**config.mk**
```make
export PLATFORM = ihp-sg13g2
export DESIGN_NAME = instruction_fetch_unit
export DESIGN_NICKNAME = d
export VERILOG_FILES = /design/src/rtl/fetch_pkg.sv /design/src/rtl/program_counter.sv /design/src/rtl/instruction_fetch_unit.sv
export SDC_FILE = /design/constraint.sdc
export NUM_CORES = 1
export LEC_CHECK = 0
export BUFFER_PORTS_ARGS = -buffer_cell sg13g2_buf_2
export CORE_AREA = 35 35 177 145
export DETAILED_ROUTE_END_ITERATION = 6
export DIE_AREA = 0 0 212 180
export HOLD_SLACK_MARGIN = 0.05
export PLACE_DENSITY = 0.79
export REMOVE_ABC_BUFFERS = 1
export SYNTH_ARGS = -nofsm -noshare
export SYNTH_HDL_FRONTEND = slang
export SYNTH_SLANG_ARGS = --single-unit
```
**constraint.sdc**
```tcl
create_clock -name clk -period 2.1 [get_ports clk]
set_input_delay 0.42 -clock clk [delete_from_list [all_inputs] [get_ports clk]]
set_output_delay 0.42 -clock clk [all_outputs]
set_load 0.005 [all_outputs]
```
**src/rtl/fetch_pkg.sv**
```systemverilog
// Shared types and constants for the instruction fetch stage.
package fetch_pkg;

    typedef enum logic [1:0] {
        ST_IDLE  = 2'd0,
        ST_WAIT  = 2'd1,
        ST_DRAIN = 2'd2
    } fetch_state_e;

    localparam logic [31:0] NOP_INSTR_DEFAULT = 32'h0000_0013;
    localparam int          PC_INCREMENT      = 4;

endpackage

```
**src/rtl/program_counter.sv**
```systemverilog
// Program counter: holds the fetch PC and picks the sequential or branch successor.
// A misaligned branch target falls through to pc+4 and sets a sticky fault.
module program_counter
    import fetch_pkg::*;
#(
    parameter int                    ADDR_WIDTH = 32,
    parameter logic [ADDR_WIDTH-1:0] RESET_PC   = '0
) (
    input  logic                  clk,
    input  logic                  reset,
    input  logic                  i_update,
    input  logic                  i_branch_taken,
    input  logic [ADDR_WIDTH-1:0] i_branch_target,
    output logic [ADDR_WIDTH-1:0] o_pc,
    output logic [ADDR_WIDTH-1:0] o_pc_plus4,
    output logic                  o_misalign_fault
);

    logic [ADDR_WIDTH-1:0] r_pc;
    logic                  r_misalign;
    logic [ADDR_WIDTH-1:0] w_pc_plus4;
    logic                  w_target_aligned;

    // Modulo adder: the top of the address space wraps to zero silently.
    assign w_pc_plus4       = r_pc + ADDR_WIDTH'(PC_INCREMENT);
    assign w_target_aligned = (i_branch_target[1:0] == 2'b00);

    always_ff @(posedge clk or posedge reset) begin
        if (reset) begin
            r_pc       <= RESET_PC;
            r_misalign <= 1'b0;
        end else if (i_update) begin
            if (i_branch_taken && w_target_aligned) begin
                r_pc <= i_branch_target;
            end else begin
                r_pc <= w_pc_plus4;
            end
            if (i_branch_taken && !w_target_aligned) begin
                r_misalign <= 1'b1;
            end
        end
    end

    assign o_pc             = r_pc;
    assign o_pc_plus4       = w_pc_plus4;
    assign o_misalign_fault = r_misalign;

endmodule

```
**src/rtl/instruction_fetch_unit.sv**
```systemverilog
// Fetch stage: issues one instruction read per pipeline round and holds the result
// in the instruction register for decode.
//
//   state    | meaning
//   ST_IDLE  | no read outstanding; a request strobe issues one
//   ST_WAIT  | read outstanding; first valid is captured, receive without valid is a miss
//   ST_DRAIN | after a miss; swallows the one late response
module instruction_fetch_unit
    import fetch_pkg::*;
#(
    parameter int                    ADDR_WIDTH = 32,
    parameter int                    DATA_WIDTH = 32,
    parameter logic [ADDR_WIDTH-1:0] RESET_PC   = '0,
    parameter logic [DATA_WIDTH-1:0] NOP_INSTR  = DATA_WIDTH'(NOP_INSTR_DEFAULT)
) (
    input  logic                  clk,
    input  logic                  reset,
    input  logic                  fetch_RequestState,
    input  logic                  fetch_ReceiveState,
    input  logic                  writebackState,
    input  logic                  branchTaken,
    input  logic [ADDR_WIDTH-1:0] branchTarget,
    output logic                  memReadEnable,
    output logic [ADDR_WIDTH-1:0] memAddress,
    input  logic [DATA_WIDTH-1:0] memReadData,
    input  logic                  memReadValid,
    output logic [DATA_WIDTH-1:0] instruction,
    output logic                  instructionValid,
    output logic [ADDR_WIDTH-1:0] pcCurrent,
    output logic [ADDR_WIDTH-1:0] pcPlus4,
    output logic                  fetchMiss,
    output logic                  misalignFault
);

    fetch_state_e          r_state;
    fetch_state_e          w_next_state;
    logic [DATA_WIDTH-1:0] r_instr;
    logic                  r_instr_valid;
    logic                  r_fetch_miss;
    logic                  w_read_en;
    logic                  w_capture;
    logic                  w_miss_load;
    logic [ADDR_WIDTH-1:0] w_pc;

    program_counter #(
        .ADDR_WIDTH (ADDR_WIDTH),
        .RESET_PC   (RESET_PC)
    ) u_pc (
        .clk              (clk),
        .reset            (reset),
        .i_update         (writebackState),
        .i_branch_taken   (branchTaken),
        .i_branch_target  (branchTarget),
        .o_pc             (w_pc),
        .o_pc_plus4       (pcPlus4),
        .o_misalign_fault (misalignFault)
    );

    always_ff @(posedge clk or posedge reset) begin
        if (reset) begin
            r_state <= ST_IDLE;
        end else begin
            r_state <= w_next_state;
        end
    end

    // A request in any state restarts the read at the current PC and outranks receive.
    always_comb begin
        w_next_state = r_state;
        w_read_en    = 1'b0;
        w_capture    = 1'b0;
        w_miss_load  = 1'b0;
        if (fetch_RequestState) begin
            w_read_en = 1'b1;
            if (r_state == ST_IDLE && memReadValid) begin
                w_capture    = 1'b1;
                w_next_state = ST_IDLE;
            end else begin
                w_next_state = ST_WAIT;
            end
        end else begin
            case (r_state)
                ST_WAIT: begin
                    if (memReadValid) begin
                        w_capture    = 1'b1;
                        w_next_state = ST_IDLE;
                    end else if (fetch_ReceiveState) begin
                        w_miss_load  = 1'b1;
                        w_next_state = ST_DRAIN;
                    end
                end
                ST_DRAIN: begin
                    if (memReadValid) begin
                        w_next_state = ST_IDLE;
                    end
                end
                default: begin
                    w_next_state = ST_IDLE;
                end
            endcase
        end
    end

    always_ff @(posedge clk or posedge reset) begin
        if (reset) begin
            r_instr       <= NOP_INSTR;
            r_instr_valid <= 1'b0;
            r_fetch_miss  <= 1'b0;
        end else begin
            r_fetch_miss <= w_miss_load;
            if (w_capture) begin
                r_instr       <= memReadData;
                r_instr_valid <= 1'b1;
            end else if (w_miss_load) begin
                r_instr       <= NOP_INSTR;
                r_instr_valid <= 1'b0;
            end
        end
    end

    assign memReadEnable    = w_read_en & ~reset;
    assign memAddress       = w_pc;
    assign pcCurrent        = w_pc;
    assign instruction      = r_instr;
    assign instructionValid = r_instr_valid;
    assign fetchMiss        = r_fetch_miss;

endmodule

```
# Word-level counts from Yosys, hierarchy flattened
# Cells that the tools add are included.
[word_totals] inputBits=71 ff_bits=69 wordCells=42
[op_classes] mux=20 n_reduce_logical=9 addsub=1 eq_ne=4 bitwise=2
[op_table] operator="2-to-1 mux 32 bit" count=3
[op_table] operator="adder 32 x 3 -> 32 bit, second input constant" count=1
[op_table] operator="2-to-1 mux 1 bit" count=12
[op_table] operator="2-to-1 mux 2 bit" count=4
[op_table] operator="logical NOT 2 bit" count=2
[op_table] operator="inequality test 4 bit, second input constant" count=1
[op_table] operator="case mux 2 bit (2 select lines)" count=1
[op_table] operator="AND reduction 2 bit" count=2
[op_table] operator="logical AND 1 bit" count=3
[op_table] operator="inequality test 3 bit, second input constant" count=1
[op_table] operator="equality test 2 x 1 -> 1 bit, second input constant" count=1
[op_table] operator="equality test 2 bit, second input constant" count=1
[op_table] operator="nonzero test 2 bit" count=1
[op_table] operator="AND 1 bit" count=1
[op_table] operator="logical NOT 1 bit" count=1
[op_table] operator="inverter 1 bit" count=1

# Logic depth before layout (Yosys ltp)
[depth] ltp_word=6 mapped_depth=8 ltp_nobuf=5

# By module
# From an unflattened synthesis, not the netlist that was laid out.
[hier_totals] cells_unflattened=504 hier_area_um2=7469.1
[modules_own_cells] mod="program_counter" area_per_inst_um2=4165.0 cells_each=299 seq_area_each_um2=1518.7 n_inst=1
[modules_own_cells] mod="instruction_fetch_unit" area_per_inst_um2=3304.0 cells_each=205 seq_area_each_um2=1763.6 n_inst=1

# Worst setup path before layout
# OpenSTA, ideal clock, no wires.
[synth_path] path_kind="register -> output" from="reg u_pc.r_pc[2] (netlist: u_pc.o_pc[2])" to="out pcPlus4[17]" setup_slack_ns=0.471 n_path_buf=3 t_required_ns=1.680 path_stages_with_launch=9 arrival_ns=1.209 path_cell_list="dfrbpq_1 -> buf_16 -> and4_1 -> buf_8 -> nand3_1 -> buf_4 -> nor4_2 -> nand3_1 -> xnor2_1"
[synth_between] elab_chain_len=1
[synth_lines] item="start, declared" line_no="program_counter.sv:19" text="logic [ADDR_WIDTH-1:0] r_pc;"
[synth_lines] item="start signal, assigned" line_no="program_counter.sv:34" text="r_pc <= i_branch_target;"
[synth_lines] item="start signal, assigned" line_no="program_counter.sv:36" text="r_pc <= w_pc_plus4;"
[synth_lines] item="adder 32 x 3 -> 32 bit" line_no="program_counter.sv:25" text="assign w_pc_plus4 = r_pc + ADDR_WIDTH'(PC_INCREMENT);"
[synth_lines] item="end, declared" line_no="instruction_fetch_unit.sv:30" text="output logic [ADDR_WIDTH-1:0] pcPlus4,"
# No other way between the ends.

# Final worst setup path
[layout_path] from="reg u_pc.r_pc[10] (netlist: u_pc.o_pc[10])" to="out pcPlus4[25]"
# Same word-level chain as after synthesis.

==> metrics.yaml <==
status: "finished, violations left"
violations: "fanout limit"
antenna_found_initial: 0
p_leak_nw: 397
stdcell_area_um2: 9810
slew_violations: 0
ir_drop_uv: 5700
synth_xor_area_frac: 0.0597
drt_first_pass_iters: 4
pre_cts_ws_ns: 0.214
drive_gt1_frac: 0.320
ys_seq_elements: 67
tap_cells: 0
cts_max_path_buffers: 2
synth_seq_area_share: 0.450
crit_chain: "and4_2, nand4_1, buf_4, buf_1, nor4_2, xor2_1, buf_2"
coreArea_um2: 15000
nNetsFinal: 767
timing.rr.start: "u_pc.o_pc[5]"
drv_cap: 0
fanout_violations: 1
hold_path.class: "in -> reg"
hold_viol: 0
whs_ns: 0.275
r2r.worst_path.cells: 6
critPathCapture: "pcPlus4[25]"
synth_top_area_cell: "dfrbpq_1"
wl_um: 23800
cts_made_buffers: 17
fin_util: 0.654
syn_area_per_cell_um2: 15.0
tritoncts: "done"
vias: 4233
ys_types: 32
gp_congestion: 0.615
cp-end-kind: "primary output"
hold_buffers: 0
instances_no_fill: 707
fin_crit_ns: 2.01
critPathSlowestCell: "and4_2"
antennaDiodeCount: 0
postPlaceCellArea_um2: 8860
via_per_inst: 5.99
io_pins: 203
ys_top_cells_by_area: "dfrbpq_1 (45%), a22oi_1 (7.0%), buf_1 (6.7%)"
grt_pass1_vias: 4323
cp_data_arrival_time_ns: 1.59
setup_tns_ns: 0
synth_compound_area_frac: 0.145
wl_per_cell_um: 33.7
antenna_left: 0
critPathMaxFanout: 6
worstMarginPinSlew_ns: 0.337
r2r_slack_ns: 0.63
crit_type: "reg -> out"
wl_metal2_um: 10800
finalSetupViolations: 0
clk_latency_ns: 0.29
dp.cells: 670
cts_max_level: 4
crit_path_start: "u_pc.o_pc[10]"
drt_iter0_drc: 277
drc_errors: 0
rows: 28
synth_area_um2: 7300
fmax_ghz: 0.497
dpl.hpwl_um: 19700
grt_pass1_wl_um: 33900
dieArea_um2: 38200
rsz0062_at_grt: "true"
gr-usage-all-layers: 0.0799
start_util: 0.487
grt_max_degree: 17
clkTransAtPathRegs_ns: 0.03
synth_comb_area_leader: "simple AND/OR/NAND/NOR gates"
power.density_nw_per_um2: 525
die_height_um: 180
wl_metal3_um: 12300
r2r_end: "u_pc.o_pc[12]"
max_slew_margin: 0.866
portBuffers: 196
post-route-period-util: 0.957
clock_sinks: 67
syn_to_final_growth_pct: 34.4
multi_input_area_um2: 3090
cts-root-buf: "buf_8"
seqCellArea_um2: 3280
synth_warnings: 1
fill_cells: 748
synth_top_area_share: 0.450
dr_wl_metal4_um: 615
die_w_um: 212
synth.area.mux_share: 0.0199
startpoint_type: "register"
crit_required_ns: 1.68
syn_inst: 488
fin_skew_ns: 0.0116
power_mw: 5.15
setup_ws_ns: 0.0894
grt_overflow: 0
critical_path.max_stage_delay_ns: 0.24
yosys.area_share.simple: 0.192
-- worst max-delay path, delay by kind of cell, from the launching register on --
kind	cells	cell delay, ns
xor+xnor	1	0.17
flops	1	0.23
simple gates	3	0.58
buf+inv	3	0.33
-- power breakdown --
| group | switching (mW) | internal, mW |
|---|---|---|
| clock | 0.489 | 1.16 |
| sequential | 0.186 | 2.08 |
| combinational | 0.667 | 0.570 |
-- cell usage in the layout (no fill, tap or decap), drive strengths merged --
master  instances
a221oi          5
xor2            7
or2             4
or4             2
nand2b          7
and3            5
mux2            8
nand4          11
nand2          26
nor4           11
nor2b           1
dfrbpq         67
inv            69
nor2           28
and4            5
nand3          20
o21ai          34
tielo           6
and2           11
a22oi          47
nor3           13
xnor2          23
buf           276
nand3b          6
a21o            9
a21oi           6
-- layer usage --
layer   share of wire  global-route usage
Metal4          0.026                   0
Metal3           0.52               0.147
Metal2           0.46               0.175
Metal5         0.0013                   0
-- sequential cells by signal, indices dropped and copies added, names as in the netlist --
register and cells:
instruction 32, u_pc.o_pc 30, instructionValid 1, r_state 2
u_pc.o_misalign_fault 1, fetchMiss 1
-- synth_stat cells --
cell type / instances
inv_1: 56
xnor2_1: 23
nor4_1: 9
buf_1: 67
mux2_1: 8
a21oi_1: 6
a221oi_1: 5
buf_8: 4
and2_1: 11
nand3_1: 20
xor2_1: 7
and4_2: 1
buf_16: 1
and3_1: 5
nor2b_1: 1
o21ai_1: 34
nand2b_1: 7
or2_1: 4
nor2_1: 28
or4_1: 2
nand4_1: 11
nor3_1: 13
nand2_1: 26
a21o_1: 9
a22oi_1: 47
buf_2: 2
nor4_2: 2
tielo: 1
dfrbpq_1: 67
buf_4: 1
nand3b_1: 6
and4_1: 4
-- how the worst min path moves through the flow --
| stage | startpoint | endpoint | depth (start not counted) |
|---|---|---|---|
| floorplan | instruction[0] | instruction[0] | 2 |
| global placement | u_pc.o_misalign_fault | u_pc.o_misalign_fault | 2 |
| detailed placement | u_pc.o_misalign_fault | u_pc.o_misalign_fault | 2 |
| CTS | memReadValid | r_state[1] | 2 |
| global route | memReadValid | r_state[1] | 2 |
| finish | memReadValid | r_state[1] | 2 |
-- kinds of logic after synthesis --
logic type / Yosys count
XOR/XNOR: 30
AO/OA/AOI/OAI: 101
AND/OR/NAND/NOR: 150
other: 1
buffers and inverters: 131
flip-flops: 67
multiplexers: 8
-- final cells by class --
cell class                      count  area share
Clock buffer                       17      0.0764
Clock inverter                     13     0.00722
Inverter                           56      0.0311
Multi-Input combinational cell    289       0.315
Sequential cell                    67       0.335
Tie cell                            6     0.00444
Timing Repair Buffer              259       0.231
-- repair_timing --
action | CTS | global route
endpoints found under the setup margin | 9 | 10
setup buffers | 4 | 3
pin swaps | 2 | 2
resized for setup | 1 | 4
gates cloned | 0 | 0
Note: power is estimated with default switching activity, not from simulation.
